$ cat src/rtl/mc_pkg.sv
// Shared definitions for the multicycle controller: state codes, opcodes,
// ALU operation codes, mux select encodings and the control word.
// Optional feature macro: MC_JAL_EN (adds the jal instruction).
package mc_pkg;

  localparam logic [3:0] FETCH    = 4'd0;
  localparam logic [3:0] DECODE   = 4'd1;
  localparam logic [3:0] MEM_ADDR = 4'd2;
  localparam logic [3:0] MEM_RD   = 4'd3;
  localparam logic [3:0] MEM_WB   = 4'd4;
  localparam logic [3:0] MEM_WR   = 4'd5;
  localparam logic [3:0] R_EXEC   = 4'd6;
  localparam logic [3:0] R_WB     = 4'd7;
  localparam logic [3:0] BRANCH   = 4'd8;
  localparam logic [3:0] I_EXEC   = 4'd9;
  localparam logic [3:0] I_WB     = 4'd10;
  localparam logic [3:0] JUMP     = 4'd11;
  localparam logic [3:0] JAL      = 4'd12;

  localparam logic [5:0] OP_RTYPE = 6'h00;
  localparam logic [5:0] OP_J     = 6'h02;
  localparam logic [5:0] OP_JAL   = 6'h03;
  localparam logic [5:0] OP_BEQ   = 6'h04;
  localparam logic [5:0] OP_BNE   = 6'h05;
  localparam logic [5:0] OP_ADDI  = 6'h08;
  localparam logic [5:0] OP_ANDI  = 6'h0C;
  localparam logic [5:0] OP_ORI   = 6'h0D;
  localparam logic [5:0] OP_LUI   = 6'h0F;
  localparam logic [5:0] OP_LW    = 6'h23;
  localparam logic [5:0] OP_SW    = 6'h2B;

  localparam logic [2:0] ALU_ADD   = 3'b000;
  localparam logic [2:0] ALU_SUB   = 3'b001;
  localparam logic [2:0] ALU_AND   = 3'b010;
  localparam logic [2:0] ALU_IADD  = 3'b100;
  localparam logic [2:0] ALU_OR    = 3'b101;
  localparam logic [2:0] ALU_LUI   = 3'b110;
  localparam logic [2:0] ALU_FUNCT = 3'b111;

  localparam logic [1:0] SRCB_B     = 2'b00;
  localparam logic [1:0] SRCB_FOUR  = 2'b01;
  localparam logic [1:0] SRCB_IMM   = 2'b10;
  localparam logic [1:0] SRCB_IMMSH = 2'b11;

  localparam logic [1:0] PCSRC_ALU    = 2'b00;
  localparam logic [1:0] PCSRC_ALUOUT = 2'b01;
  localparam logic [1:0] PCSRC_JUMP   = 2'b10;

  typedef struct packed {
    logic       pcWrite;
    logic       pcWriteCondEq;
    logic       pcWriteCondNe;
    logic       iOrD;
    logic       memRead;
    logic       memWrite;
    logic       irWrite;
    logic       regDst;
    logic       memToReg;
    logic       regWrite;
    logic       link;
    logic       aluSrcA;
    logic [1:0] aluSrcB;
    logic [2:0] aluOp;
    logic [1:0] pcSource;
    logic       illegalOp;
  } ctrlWord_t;

  // State entered after DECODE; FETCH marks an unsupported opcode.
  function automatic logic [3:0] decodeTarget(input logic [5:0] op);
    logic [3:0] target;
    case (op)
      OP_RTYPE:                         target = R_EXEC;
      OP_LW, OP_SW:                     target = MEM_ADDR;
      OP_BEQ, OP_BNE:                   target = BRANCH;
      OP_ADDI, OP_ANDI, OP_ORI, OP_LUI: target = I_EXEC;
      OP_J:                             target = JUMP;
`ifdef MC_JAL_EN
      OP_JAL:                           target = JAL;
`endif
      default:                          target = FETCH;
    endcase
    return target;
  endfunction

  function automatic logic isLegalOp(input logic [5:0] op);
    return decodeTarget(op) != FETCH;
  endfunction

  // ALU operation for immediate-format instructions, held through write-back.
  function automatic logic [2:0] iTypeAluOp(input logic [5:0] op);
    logic [2:0] code;
    case (op)
      OP_ANDI: code = ALU_AND;
      OP_ORI:  code = ALU_OR;
      OP_LUI:  code = ALU_LUI;
      default: code = ALU_IADD;
    endcase
    return code;
  endfunction

endpackage

$ cat src/rtl/mc_ctrl_decode.sv
// Combinational control-word decode from the current state and opcode.
// Reset forces the whole word to zero so no strobe escapes during reset.
// Optional feature macro: MC_JAL_EN (JAL state drives the link write).
module mc_ctrl_decode
  import mc_pkg::*;
(
  input  logic       reset,
  input  logic [3:0] state,
  input  logic [5:0] op,
  input  logic       memReady,
  output ctrlWord_t  ctrl
);

  // Moore decode; only the FETCH IR/PC loads follow the memory acknowledge.
  always_comb begin
    ctrl = '0;
    if (!reset) begin
      case (state)
        FETCH: begin
          ctrl.memRead = 1'b1;
          ctrl.aluSrcB = SRCB_FOUR;
          ctrl.irWrite = memReady;
          ctrl.pcWrite = memReady;
        end
        DECODE: begin
          ctrl.aluSrcB   = SRCB_IMMSH;
          ctrl.illegalOp = !isLegalOp(op);
        end
        MEM_ADDR: begin
          ctrl.aluSrcA = 1'b1;
          ctrl.aluSrcB = SRCB_IMM;
          ctrl.aluOp   = ALU_ADD;
        end
        MEM_RD: begin
          ctrl.memRead = 1'b1;
          ctrl.iOrD    = 1'b1;
        end
        MEM_WB: begin
          ctrl.regWrite = 1'b1;
          ctrl.memToReg = 1'b1;
        end
        MEM_WR: begin
          ctrl.memWrite = 1'b1;
          ctrl.iOrD     = 1'b1;
        end
        R_EXEC: begin
          ctrl.aluSrcA = 1'b1;
          ctrl.aluSrcB = SRCB_B;
          ctrl.aluOp   = ALU_FUNCT;
        end
        R_WB: begin
          ctrl.regWrite = 1'b1;
          ctrl.regDst   = 1'b1;
        end
        BRANCH: begin
          ctrl.aluSrcA       = 1'b1;
          ctrl.aluSrcB       = SRCB_B;
          ctrl.aluOp         = ALU_SUB;
          ctrl.pcSource      = PCSRC_ALUOUT;
          ctrl.pcWriteCondEq = (op == OP_BEQ);
          ctrl.pcWriteCondNe = (op == OP_BNE);
        end
        I_EXEC: begin
          ctrl.aluSrcA = 1'b1;
          ctrl.aluSrcB = SRCB_IMM;
          ctrl.aluOp   = iTypeAluOp(op);
        end
        I_WB: begin
          ctrl.regWrite = 1'b1;
          ctrl.aluOp    = iTypeAluOp(op);
        end
        JUMP: begin
          ctrl.pcWrite  = 1'b1;
          ctrl.pcSource = PCSRC_JUMP;
        end
`ifdef MC_JAL_EN
        JAL: begin
          ctrl.pcWrite  = 1'b1;
          ctrl.pcSource = PCSRC_JUMP;
          ctrl.regWrite = 1'b1;
          ctrl.link     = 1'b1;
        end
`endif
        default: ;
      endcase
    end
  end

endmodule

$ cat src/rtl/multicycle_control.sv
// Multicycle MIPS-style controller: state register and next-state logic;
// the control word comes from mc_ctrl_decode.
// Optional feature macro: MC_JAL_EN (jal support; without it link stays 0
// and opcode 0x03 is reported as illegal).
module multicycle_control
  import mc_pkg::*;
(
  input  logic       clk,
  input  logic       reset,
  input  logic [5:0] OP,
  input  logic       mem_ready,
  output logic       pc_write,
  output logic       pc_write_cond_eq,
  output logic       pc_write_cond_ne,
  output logic       i_or_d,
  output logic       mem_read,
  output logic       mem_write,
  output logic       ir_write,
  output logic       reg_dst,
  output logic       mem_to_reg,
  output logic       reg_write,
  output logic       link,
  output logic       alu_src_a,
  output logic [1:0] alu_src_b,
  output logic [2:0] ALUOp,
  output logic [1:0] pc_source,
  output logic       illegal_op,
  output logic [3:0] state
);

  logic [3:0] stateQ;
  logic [3:0] stateD;
  ctrlWord_t  ctrl;

  // Next state; mem_ready only matters in the three memory-wait states.
  always_comb begin
    stateD = stateQ;
    case (stateQ)
      FETCH:    if (mem_ready) stateD = DECODE;
      DECODE:   stateD = decodeTarget(OP);
      MEM_ADDR: stateD = (OP == OP_SW) ? MEM_WR : MEM_RD;
      MEM_RD:   if (mem_ready) stateD = MEM_WB;
      MEM_WR:   if (mem_ready) stateD = FETCH;
      R_EXEC:   stateD = R_WB;
      I_EXEC:   stateD = I_WB;
      default:  stateD = FETCH;
    endcase
  end

  // State register; reset abandons any instruction in flight.
  always_ff @(posedge clk) begin
    if (reset) stateQ <= FETCH;
    else       stateQ <= stateD;
  end

  mc_ctrl_decode uDecode (
    .reset    (reset),
    .state    (stateQ),
    .op       (OP),
    .memReady (mem_ready),
    .ctrl     (ctrl)
  );

  assign pc_write         = ctrl.pcWrite;
  assign pc_write_cond_eq = ctrl.pcWriteCondEq;
  assign pc_write_cond_ne = ctrl.pcWriteCondNe;
  assign i_or_d           = ctrl.iOrD;
  assign mem_read         = ctrl.memRead;
  assign mem_write        = ctrl.memWrite;
  assign ir_write         = ctrl.irWrite;
  assign reg_dst          = ctrl.regDst;
  assign mem_to_reg       = ctrl.memToReg;
  assign reg_write        = ctrl.regWrite;
  assign link             = ctrl.link;
  assign alu_src_a        = ctrl.aluSrcA;
  assign alu_src_b        = ctrl.aluSrcB;
  assign ALUOp            = ctrl.aluOp;
  assign pc_source        = ctrl.pcSource;
  assign illegal_op       = ctrl.illegalOp;
  // Debug state reads zero while reset is held, like every other output.
  assign state            = reset ? FETCH : stateQ;

endmodule
$ cat config.mk
export PLATFORM = asap7
export DESIGN_NAME = multicycle_control
export DESIGN_NICKNAME = d
export VERILOG_FILES = /design/src/rtl/mc_pkg.sv /design/src/rtl/mc_ctrl_decode.sv /design/src/rtl/multicycle_control.sv
export SDC_FILE = /design/constraint.sdc
export NUM_CORES = 1
export LEC_CHECK = 0
export ABC_AREA = 1
export BUFFER_PORTS_ARGS = -buffer_cell BUFx2_ASAP7_75t_R
export CAP_MARGIN = 20
export CORE_ASPECT_RATIO = 0.8
export CORE_MARGIN = 1
export CORE_UTILIZATION = 25
export CORNER = BC
export CTS_CLUSTER_DIAMETER = 10
export DETAILED_ROUTE_END_ITERATION = 6
export SLEW_MARGIN = 10
export SYNTH_ARGS = -nofsm -noshare
export SYNTH_HDL_FRONTEND = slang
export SYNTH_SLANG_ARGS = --single-unit
$ cat constraint.sdc
# times in ps, capacitances in fF
create_clock -name clk -period 245 [get_ports clk]
set_input_delay 49 -clock clk [delete_from_list [all_inputs] [get_ports clk]]
set_output_delay 49 -clock clk [all_outputs]
set_load 2 [all_outputs]
-- After elaboration in Yosys (flattened, before gate mapping)
Cells that the tools add are included.
- word-level logic and storage cells: 64
- register bits: 4
- input bits: 9
- equality and inequality tests: 23
- reductions and logical operators: 14
- muxes and demuxes: 26
- operators with widths (cell ; count):
    one-hot mux 4 bit (7 select lines) ; 1
    == test 6 x 4 -> 1 bit (second input constant) ; 4
    two-way mux 4 bit ; 6
    one-hot mux 4 bit (5 select lines) ; 1
    one-hot mux 3 bit (3 select lines) ; 2
    == test 4 x 3 -> 1 bit (second input constant) ; 4
    == test 4 bit (second input constant) ; 4
    == test 6 x 3 -> 1 bit (second input constant) ; 2
    == test 6 bit (second input constant) ; 2
    OR reduction 2 bit ; 6
    two-way mux 10 bit ; 1
    two-way mux 1 bit ; 9
    two-way mux 9 bit ; 1
    == test 4 x 2 -> 1 bit (second input constant) ; 2
    OR reduction 4 bit ; 2
    == test 6 x 2 -> 1 bit (second input constant) ; 1
    logical NOT 6 bit ; 1
    != test 2 bit (second input constant) ; 3
    one-hot mux 2 bit (3 select lines) ; 1
    == test 4 x 1 -> 1 bit (second input constant) ; 1
    logical NOT 4 bit ; 1
    one-hot mux 2 bit (2 select lines) ; 1
    nonzero test 4 bit ; 1
    two-way mux 3 bit ; 1
    other kinds (5) ; 5

-- Logic depth before layout (Yosys ltp)
Gate-level depths: netlist of the first run.
- depth in word-level cells: 9
- gate-level depth with buffers: 8
- gate-level depth less buffers: 7

-- Hierarchy
A second synthesis of the first run with hierarchy kept.
- cells, all modules: 163
- area, all modules: 16.738 um^2
- modules (own cells, without submodules) (module ; cells an instance ; area an instance (um^2) ; instances):
    multicycle_control ; 80 ; 8.748 ; 1
    mc_ctrl_decode ; 83 ; 7.990 ; 1

-- Worst setup path after synthesis of the first run
Ideal clock, no wire load.
- path kind: in2out
- start point: in OP[0]
- end point: out illegal_op
- required time: 196.0 ps
- stages: 6
- arrival time: 147.0 ps
- path slack: 49.0 ps
- buffers on the path: 1
- cells stage by stage: BUFx2 -> NOR2x1 -> NAND3x1 -> NAND3x1 -> NOR2x1 -> AND2x2
- longest elaborated chain between the ends: 9
- elaborated cells between the ends (all ways): 20
- RTL lines (item ; RTL line ; RTL):
    start: declaration ; multicycle_control.sv:10 ; input logic [5:0] OP,
    == test 6 x 4 -> 1 bit, or another cell as far along ; mc_pkg.sv:71 ; case (op)
    OR reduction 4 bit / OR reduction 2 bit (equally long branches) ; mc_pkg.sv:71 ;
    one-hot mux 4 bit (5 select lines) (*) ; mc_pkg.sv:71 ;
    two-way mux 4 bit (*) ; mc_ctrl_decode.sv:18 ; case (state)
    two-way mux 4 bit (*) ; mc_ctrl_decode.sv:17 ; if (!reset) begin
    nonzero test 4 bit (*) ; mc_pkg.sv:86 ; return decodeTarget(op) != FETCH;
    logical NOT 1 bit (*) ; mc_ctrl_decode.sv:27 ; ctrl.illegalOp = !isLegalOp(op);
    two-way mux 1 bit (*) ; mc_ctrl_decode.sv:18 ;
    two-way mux 9 bit (*) ; mc_ctrl_decode.sv:17 ;
    end: declaration ; multicycle_control.sv:27 ; output logic illegal_op,
Every way passes the cells marked *; elsewhere a longest branch is shown, timed or not. The select of a mux whose other input is x is not followed.

-- Worst setup path after layout of the first run
- start point: reg stateQ[0]
- end point: out illegal_op
- longest elaborated chain between the ends: 3
- RTL lines (item ; RTL line ; RTL):
    start: declaration ; multicycle_control.sv:31 ; logic [3:0] stateQ;
    start signal: assignment ; multicycle_control.sv:53 ; else stateQ <= stateD;
    == test 4 x 1 -> 1 bit ; mc_ctrl_decode.sv:18 ;
    two-way mux 1 bit ; mc_ctrl_decode.sv:18 ;
    two-way mux 9 bit ; mc_ctrl_decode.sv:17 ;
No other way between the ends.

==> impl_metrics.yaml, run 1 <==
finish:
  register_area_um2: 1.20
  largest_reg_flops: 4
  top_register: "stateQ"
  drive_above_1_share: 0.441
  n_fill_cell: 281
  fin_util: 0.330
  multi_input_area_um2: 9.72
  largestRegisters: "stateQ x4"
  area_growth_pct: 29.7
  fin_area_um2: 16.0
  fin_nets: 163
  diodes: 0
placed_design:
  io_buffers: 31
  gp_congestion: 0.500
  hpwl_um: 240
  placed_area_um2: 15.8
worst_hold_path:
  hold_end: "stateQ[3]"
  hold_depth: 3
  min-delay-start: "reset"
  hold_path.class: "in -> reg"
timing:
  fin_setup_tns_ps: 0
  fin_hold_ws_ps: 56.5
  worst_pin_slew_ps: 51.1
  setup_viol: 0
  relSlewSlack: 0.840
  max_freq_ghz: 4.26
  hold_viol: 0
  fin_crit_ps: 235
  slew_violations: 0
  fin_crit_sh: 0.958
  rsz0062_at_grt: "false"
  skew_ps: 0.974
worst_setup_path:
  worst-path-buf-inv: 2
  crit_chain: "INVx3 > NAND2x2 > NOR2x2 > NAND2x1 > NOR2x1 > AND2x2 > BUFx2"
  crit_family: "simple AND/OR/NAND/NOR gates"
  crit_start: "stateQ[0]"
  critPathSlowestCell: "DFFHQNx2"
  cp-start-kind: "register"
  critPathKind: "reg -> out"
  critPathRequiredTime_ps: 196
  timing.rr.start: "stateQ[0]"
  slowest_delay_ps: 54
  worstReg2RegEnd: "stateQ[1]"
  end_kind: "primary output"
  r2r_slack_ps: 79
  crit_cells: 7
  ff2ff_path_depth: 7
  crit_fanout: 6
  crit_arrival_ps: 186
clock_tree:
  htree_num_levels: 1
  clk_root_buffer_cell: "BUFx2"
  cts_tree: "built"
  cts-hold-fix-buffers: 0
  cts_buffer_depth: 2
  cts_resized: 0
  numCtsBuffers: 3
  clkTransAtPathRegs_ps: 8
  cts.sinks: 4
  worstSkewPairLatency_ps: 26
  post-cts-setup-buffers: 0
synthesis:
  yosysWarnings: 1
  syn-instance-count: 119
  avgSynthCellArea_um2: 0.104
  syn_nets: 128
  synth_seq_cells: 4
  yosysSeqAreaShare: 0.0943
  yosysUniqueCellTypes: 23
  netlist_area_um2: 12.4
power:
  powerDensity_nw_per_um2: 20800
  leakage_nw: 10.1
  max-vdd-ir-drop_uv: 4390
drt:
  route.m3.wl_um: 114
  via_per_inst: 5.22
  wire_per_inst_um: 1.35
  wirelength_um: 268
  firstDrtPassIters: 2
  drc: 0
  drtIter0Drc: 10
  vias: 1033
  wl_m2_um: 122
  m4WireLength_um: 19
  ant_nets: 0
grt:
  grt_first_pass_wirelength_um: 421
  grt_max_degree: 8
  grt_pass1_vias: 978
  grt_overflow: 0
  grt_usage: 0.0410
floorplan:
  dieWidth_um: 9.86
  core_um2: 48.6
  die-area_um2: 81.8
  rows: 23
  ios: 33
  die_h_um: 8.29
  start_util: 0.254
status:
  outcome: "completed"
flow_run:
  cap_violations: 0
-- tightest hold or removal path, cell delays in order --
cell and delay (ps):
BUFx2 16, BUFx3 19, AOI21x1 7
-- cells in the mapped netlist, drive strengths merged --
cell    count  area (um^2)
AO21        5        0.437
OAI21       9         1.05
DFFHQN      4         1.17
NAND3       5        0.802
NAND2      11         1.02
AOI21      11         1.28
BUF         5        0.525
INV        18        0.904
AND3       11         1.21
AOI211      1        0.175
TIELO       1       0.0437
NOR2       26         2.57
OA21        1        0.102
AND2       11         1.08
-- metal layers --
metal  track usage  part of all wire  up-vias
M7               0                 0        -
M1               -                 -      442
M5          0.0128             0.049        0
M3          0.0726              0.43       44
M6               0                 0        0
M4          0.0202             0.071       21
M2          0.0949              0.46      526
-- stage by stage --
stage / total power [mW] / cells / setup slack, ps
final: 0.333 / 198 / 10.2
after global placement: 0.308 / 195 / 21.4
after floorplan: 0.266 / 119 / 49.0
after detailed placement: 0.308 / 195 / 19.9
after global routing: 0.348 / 198 / 1.61
after CTS: 0.335 / 198 / 0.543
-- kinds of logic after synthesis --
| group | count (synthesis) | share of synthesized area |
|---|---|---|
| DFF | 4 | 0.0943 |
| and+or+nand+nor | 64 | 0.540 |
| AOI/OAI and AO/OA | 27 | 0.246 |
| other | 1 | 0.00354 |
| buffers and inverters | 23 | 0.116 |
-- placed cells by master, fill, tap and decap left out --
| cell | instances |
|---|---|
| AND2x2 | 9 |
| AND2x4 | 2 |
| AND3x1 | 8 |
| AND3x2 | 1 |
| AND3x4 | 2 |
| AO21x1 | 5 |
| AOI211x1 | 1 |
| AOI21x1 | 11 |
| BUFx2 | 34 |
| BUFx3 | 4 |
| DFFHQNx1 | 2 |
| DFFHQNx2 | 2 |
| INVx1 | 12 |
| INVx2 | 4 |
| INVx3 | 2 |
| NAND2x1 | 10 |
| NAND2x2 | 1 |
| NAND3x1 | 5 |
| NOR2x1 | 21 |
| NOR2x2 | 5 |
| OA21x2 | 1 |
| OAI21x1 | 9 |
| TIELOx1 | 1 |
-- how the worst max path moves through the flow --
stage and to:
3_3_place_gp illegal_op, 3_5_place_dp illegal_op, 4_1_cts illegal_op, 6_report illegal_op, 2_1_floorplan illegal_op, 5_1_grt illegal_op
-- cell type report --
| class | count | area share |
|---|---|---|
| multi-input combinational | 91 | 0.606 |
| timing repair buffer | 35 | 0.163 |
| sequential | 4 | 0.0745 |
| clock buffer | 3 | 0.0136 |
| tie | 1 | 0.00273 |
| inverter | 18 | 0.0564 |
| tap | 46 | 0.0836 |
-- power breakdown --
group	internal (mW)	leakage [nW]	total [mW]	switching [mW]
Clock	0.0161	0.130	0.0264	0.0102
Combinational	0.0967	9.26	0.244	0.147
Sequential	0.0414	0.729	0.0634	0.0220
Total	0.154	10.1	0.333	0.179
No activity file was read; power rests on OpenSTA's default activity.
==> inputs of run 2 (changes only) <==
- ABC_AREA: 1 -> default
- CORE_MARGIN: 1 -> 2
==> run 2 against run 1 <==
Against the previous run:
- synthesized cell count fell by 11%
- non-clock buffer count rose by 3
- combinational power fell by 12%
- highest routed layer unchanged
- fmax fell by 0.92%
- flip-flop and latch count did not move
- clock skew rose by 0.26 ps
- power fell by 12%
- setup slack got worse by 2.2 ps
==> impl_metrics.yaml, run 2 <==
drt:
  wire_per_inst_um: 1.80
  wirelength_um: 327
  firstDrtPassIters: 2
  drc: 0
  vias: 1099
  via_per_inst: 6.04
  ant_nets: 0
  drtIter0Drc: 28
floorplan:
  ios: 33
  die-area_um2: 118
  start_util: 0.260
  die_h_um: 10.1
  dieWidth_um: 11.6
  rows: 22
  core_um2: 44.9
worst_hold_path:
  hold_end: "stateQ[2]"
  hold_path.class: "in -> reg"
  hold_depth: 3
  min-delay-start: "reset"
placed_design:
  hpwl_um: 278
  io_buffers: 31
  gp_congestion: 0.517
  placed_area_um2: 14.8
finish:
  n_fill_cell: 245
  largest_reg_flops: 4
  fin_area_um2: 15.0
  top_register: "stateQ"
  diodes: 0
  final_common_cell: "BUFx2"
  final_cell_mix: "BUFx2 (34), AND3x1 (13), NOR2x1 (9), OA21x2 (8)"
  largestRegisters: "stateQ x4"
  area_growth_pct: 29.0
  fin_nets: 149
  drive_above_1_share: 0.565
clock_tree:
  clk_root_buffer_cell: "BUFx2"
  cts_buffer_depth: 2
  cts-hold-fix-buffers: 0
  cts_resized: 0
  cts_tree: "built"
  worstSkewPairLatency_ps: 26
  cts.sinks: 4
  post-cts-setup-buffers: 0
  htree_num_levels: 1
  numCtsBuffers: 3
  clkTransAtPathRegs_ps: 7
synthesis:
  yosysWarnings: 1
  netlist_area_um2: 11.7
  yosysUniqueCellTypes: 33
  yosysMostFrequentCell: "AND3x1"
  yosysSeqAreaShare: 0.100
  synthArstFlopShare: 0
  ys.flop_type: "DFFHQNx1"
  avgSynthCellArea_um2: 0.110
  synthTopCellsByCount: "AND3x1 (13), NOR2x1 (9), OA21x2 (8), INVx1 (7)"
  synth_top_area_frac: 0.100
  synth_seq_cells: 4
  synthTopCellsByArea: "DFFHQNx1 (10%), AND3x1 (9.8%), OA21x2 (7.0%), NOR2x1 (6.8%), BUFx6f (6.3%)"
  synth_top_cell_by_area: "DFFHQNx1"
  syn_nets: 115
  syn-instance-count: 106
timing:
  max_freq_ghz: 4.22
  setup_viol: 0
  slew_violations: 0
  rsz0062_at_grt: "false"
  fin_crit_sh: 0.967
  fin_crit_ps: 237
  fin_hold_ws_ps: 51.9
  skew_ps: 1.23
  fin_setup_tns_ps: 0
  relSlewSlack: 0.872
  hold_viol: 0
  worst_pin_slew_ps: 41.0
worst_setup_path:
  worstReg2RegEnd: "stateQ[3]"
  cp-start-kind: "register"
  crit_fanout: 9
  crit_arrival_ps: 188
  r2r_slack_ps: 51
  end_kind: "primary output"
  ff2ff_path_depth: 6
  timing.rr.start: "stateQ[2]"
  critPathKind: "reg -> out"
  critPathRequiredTime_ps: 196
flow_run:
  cap_violations: 0
grt:
  grt_overflow: 0
  grt_pass1_vias: 1020
  grt_first_pass_wirelength_um: 502
  grt_usage: 0.0328
  grt_max_degree: 12
power:
  leakage_nw: 10.3
  max-vdd-ir-drop_uv: 3570
  powerDensity_nw_per_um2: 19400
status:
  outcome: "completed"
-- run 2: metrics by stage --
step | setup slack, ps | total power, mW | std cells | util
after floorplan | 44.8 | 0.230 | 106 | -
after global placement | 23.1 | 0.266 | 179 | 0.330
after detailed placement | 22.2 | 0.267 | 179 | 0.330
after CTS | 2.27 | 0.293 | 182 | 0.334
after global routing | 3.08 | 0.304 | 182 | 0.335
final | 7.99 | 0.293 | 182 | 0.335
-- run 2: logic make-up after synthesis --
family	after synthesis	synth area share
compound gates	29	0.279
xor+xnor	3	0.0413
buf+inv	18	0.127
flops	4	0.100
other cells	1	0.00375
simple gates	51	0.449
-- run 2: worst max-delay path by stage --
stage / slack, ps / depth (start not counted) / end / start
2_1_floorplan: 45 / 5 / pc_write_cond_eq / reset
3_3_place_gp: 23 / 7 / illegal_op / OP[0]
3_5_place_dp: 22 / 7 / ALUOp[0] / OP[5]
4_1_cts: 2 / 5 / ALUOp[0] / stateQ[2]
5_1_grt: 3 / 5 / ALUOp[0] / stateQ[2]
6_report: 8 / 5 / ALUOp[0] / stateQ[2]
-- run 2: report_power, final --
group / switching [mW] / internal (mW) / leakage [nW]
Sequential: 0.0124 / 0.0387 / 0.737
Combinational: 0.109 / 0.106 / 9.41
Clock: 0.0100 / 0.0161 / 0.130
Total: 0.131 / 0.161 / 10.3
-- run 2: area by class of cell --
type / count / area [um^2] / area share
tap: 44 / 1.28 / 0.0853
sequential: 4 / 1.20 / 0.0795
multi-input combinational: 83 / 8.97 / 0.596
timing repair buffer: 38 / 2.87 / 0.191
inverter: 9 / 0.467 / 0.0310
clock buffer: 3 / 0.219 / 0.0145
tie: 1 / 0.0437 / 0.00291
-- run 2: critical path: stages, from the launching register on --
cell,delay [ps]
DFFHQNx2,56
AND2x4,24
OA211x2,29
AO32x1,23
AO21x1,15
BUFx2,15
-- run 2: metal layers --
layer  GRT usage  wire length (um)
M2        0.0779               146
M3        0.0551               133
M4        0.0102                29
M5        0.0175                18
M6             0                 0
M7             0                 0
==> inputs of run 3 (changes only) <==
- SYNTH_HIERARCHICAL: default -> 1
- SYNTH_MINIMUM_KEEP_SIZE: default -> 0
==> run 3 against run 2 <==
Against the previous run:
- sequential share of layout area is 0.97 points lower
- setup slack better by 2.7 ps
- clock-buffer cell count stayed put
- final cell count is 13% higher
- power is 32% higher
- via count is 6.6% higher
- first-iteration DRC count is 75% lower
- flip-flop and latch count stayed put
- core utilization is 0.26 points lower
==> impl_metrics.yaml, run 3 <==
worst_setup_path:
  worst-path-buf-inv: 2
  crit_family: "simple AND/OR/NAND/NOR gates"
  critPathRequiredTime_ps: 196
  end_kind: "primary output"
  worstReg2RegEnd: "stateQ[2]"
  timing.rr.start: "stateQ[2]"
  crit_arrival_ps: 185
  critPathKind: "reg -> out"
  critPathSlowestCell: "DFFHQNx1"
  ff2ff_path_depth: 6
  r2r_slack_ps: 67
  slowest_delay_ps: 36
  crit_fanout: 9
  cp-start-kind: "register"
  crit_chain: "INVx1 > NOR2x2 > AND3x2 > OR2x2 > AO21x2 > BUFx2"
power:
  leakage_nw: 11.1
  max-vdd-ir-drop_uv: 5380
  seq_power_share: 0.123
  p_switching_mw: 0.186
  intPower_mw: 0.199
  clock_power_share: 0.068
  power_frac_comb: 0.809
  switching_share: 0.484
  powerDensity_nw_per_um2: 23000
synthesis:
  avgSynthCellArea_um2: 0.105
  synth_top_area_frac: 0.0877
  synth_top_cell_by_area: "DFFHQNx1"
  synthTopCellsByCount: "INVx1 (16), AND3x1 (9), NOR2x1 (9)"
  yosysSeqAreaShare: 0.0877
  yosysWarnings: 33
  syn-instance-count: 127
  ys.flop_type: "DFFHQNx1"
  yosysMostFrequentCell: "INVx1"
  syn_nets: 136
  synthTopCellsByArea: "DFFHQNx1 (8.8%), BUFx6f (6.6%), AND3x1 (5.9%), NOR2x1 (5.9%), AND2x2 (5.3%)"
  synth_seq_cells: 4
  netlist_area_um2: 13.3
  yosysUniqueCellTypes: 36
  synthArstFlopShare: 0
floorplan:
  ios: 33
  core_um2: 50.3
  dieWidth_um: 12.2
  rows: 23
  die-area_um2: 128
  start_util: 0.264
  die_h_um: 10.5
finish:
  fin_nets: 171
  diodes: 0
  final_cell_mix: "BUFx2 (34), INVx1 (16), NOR2x1 (9), AND3x1 (9), BUFx3 (9)"
  area_growth_pct: 25.8
  fin_area_um2: 16.7
  multi_input_area_um2: 10.1
  largestRegisters: "stateQ x4"
  largest_reg_flops: 4
  final_common_cell: "BUFx2"
  register_area_um2: 1.17
  top_register: "stateQ"
  drive_above_1_share: 0.481
  n_fill_cell: 283
clock_tree:
  cts.sinks: 4
  post-cts-setup-buffers: 0
  clk_root_buffer_cell: "BUFx2"
  htree_num_levels: 1
  cts_tree: "built"
  cts_buffer_depth: 2
  cts_resized: 0
  cts-hold-fix-buffers: 0
  worstSkewPairLatency_ps: 25
  clkTransAtPathRegs_ps: 7
  numCtsBuffers: 3
drt:
  drtIter0Drc: 7
  wire_per_inst_um: 1.61
  vias: 1171
  via_per_inst: 5.68
  wl_m2_um: 150
  firstDrtPassIters: 3
  ant_nets: 0
  drc: 0
  wirelength_um: 332
  m4WireLength_um: 37
  route.m3.wl_um: 136
grt:
  grt_pass1_vias: 1038
  grt_overflow: 0
  grt_max_degree: 13
  grt_first_pass_wirelength_um: 522
  grt_usage: 0.0314
worst_hold_path:
  hold_end: "stateQ[0]"
  hold_path.class: "reg -> reg"
  min-delay-start: "stateQ[0]"
  hold_depth: 2
placed_design:
  io_buffers: 31
  hpwl_um: 287
  place_ws_ps: 25.3
  placed_area_um2: 16.5
  gp_congestion: 0.523
timing:
  fin_crit_sh: 0.956
  rsz0062_at_grt: "false"
  setup_ws_ps: 10.7
  hold_viol: 0
  setup_viol: 0
  fin_crit_ps: 234
  slew_violations: 0
  max_freq_ghz: 4.27
  fin_setup_tns_ps: 0
  skew_ps: 0.803
  relSlewSlack: 0.810
  worst_pin_slew_ps: 60.7
status:
  outcome: "completed"
flow_run:
  cap_violations: 0
run 3: changes by cell type in the layout (fill, tap and decap cells not counted), sizes merged, moves of 3 or more:
cell and delta:
AND3 -3, AO21 +5, OA211 -5, AND4 +3, NAND2 +4, OA21 -5
OR3 +8, INV +9, AOI21 +3
run 3: power groups by stage:
stage	Sequential [mW]	Clock (mW)	Combinational, mW
6_report	0.0474	0.0263	0.311
5_1_grt	0.0478	0.0282	0.326
4_1_cts	0.0475	0.0268	0.314
3_5_place_dp	0.0480	0	0.314
3_3_place_gp	0.0480	0	0.313
2_1_floorplan	0.0460	0	0.281
run 3: worst reg2reg max path, stage delays in order, from the launching register on:
cell	delay [ps]
DFFHQNx1	38
BUFx3	21
NAND2x2	10
OR5x1	38
OR5x1	35
AND3x2	15
AOI221x1	10
run 3: worst max path at each step:
stage | endpoint | from | cells after the start | slack, ps
6_report | ALUOp[0] | stateQ[0] | 6 | 11
2_1_floorplan | ALUOp[0] | stateQ[3] | 6 | 39
4_1_cts | ALUOp[0] | stateQ[0] | 6 | 10
5_1_grt | ALUOp[0] | stateQ[0] | 6 | 3
3_3_place_gp | illegal_op | OP[1] | 6 | 27
3_5_place_dp | illegal_op | OP[1] | 6 | 25
run 3: per-layer routing:
| layer | up-vias | share of wire | GRT usage |
|---|---|---|---|
| M1 | 498 | - | - |
| M2 | 582 | 0.45 | 0.0792 |
| M3 | 75 | 0.41 | 0.0517 |
| M4 | 16 | 0.11 | 0.0133 |
| M5 | 0 | 0.024 | 0.00933 |
| M6 | 0 | 0 | 0 |
| M7 | - | 0 | 0 |
run 3: logic make-up after synthesis:
logic type / after synthesis / synth area share
and+or+nand+nor: 66 / 0.503
xor gates and xnor gates: 3 / 0.0362
AOI/OAI and AO/OA: 25 / 0.218
other: 1 / 0.00329
buffers and inverters: 28 / 0.151
DFF: 4 / 0.0877
run 3: metrics by stage:
stage / utilization / hold WS [ps] / total power [mW] / cells
after floorplan: - / 52.2 / 0.327 / 127
after global placement: 0.328 / 57.0 / 0.361 / 203
after detailed placement: 0.328 / 57.2 / 0.362 / 203
after CTS: 0.332 / 57.3 / 0.388 / 206
after global routing: 0.332 / 57.9 / 0.402 / 206
final: 0.332 / 57.6 / 0.385 / 206
run 3: layout make-up:
class,count,area share
clock buffers,3,0.0131
flip-flops and latches,4,0.0697
repair buffers,40,0.182
well taps,46,0.0802
tie cells,1,0.00262
inverters,18,0.0497
multi-input cells,94,0.602
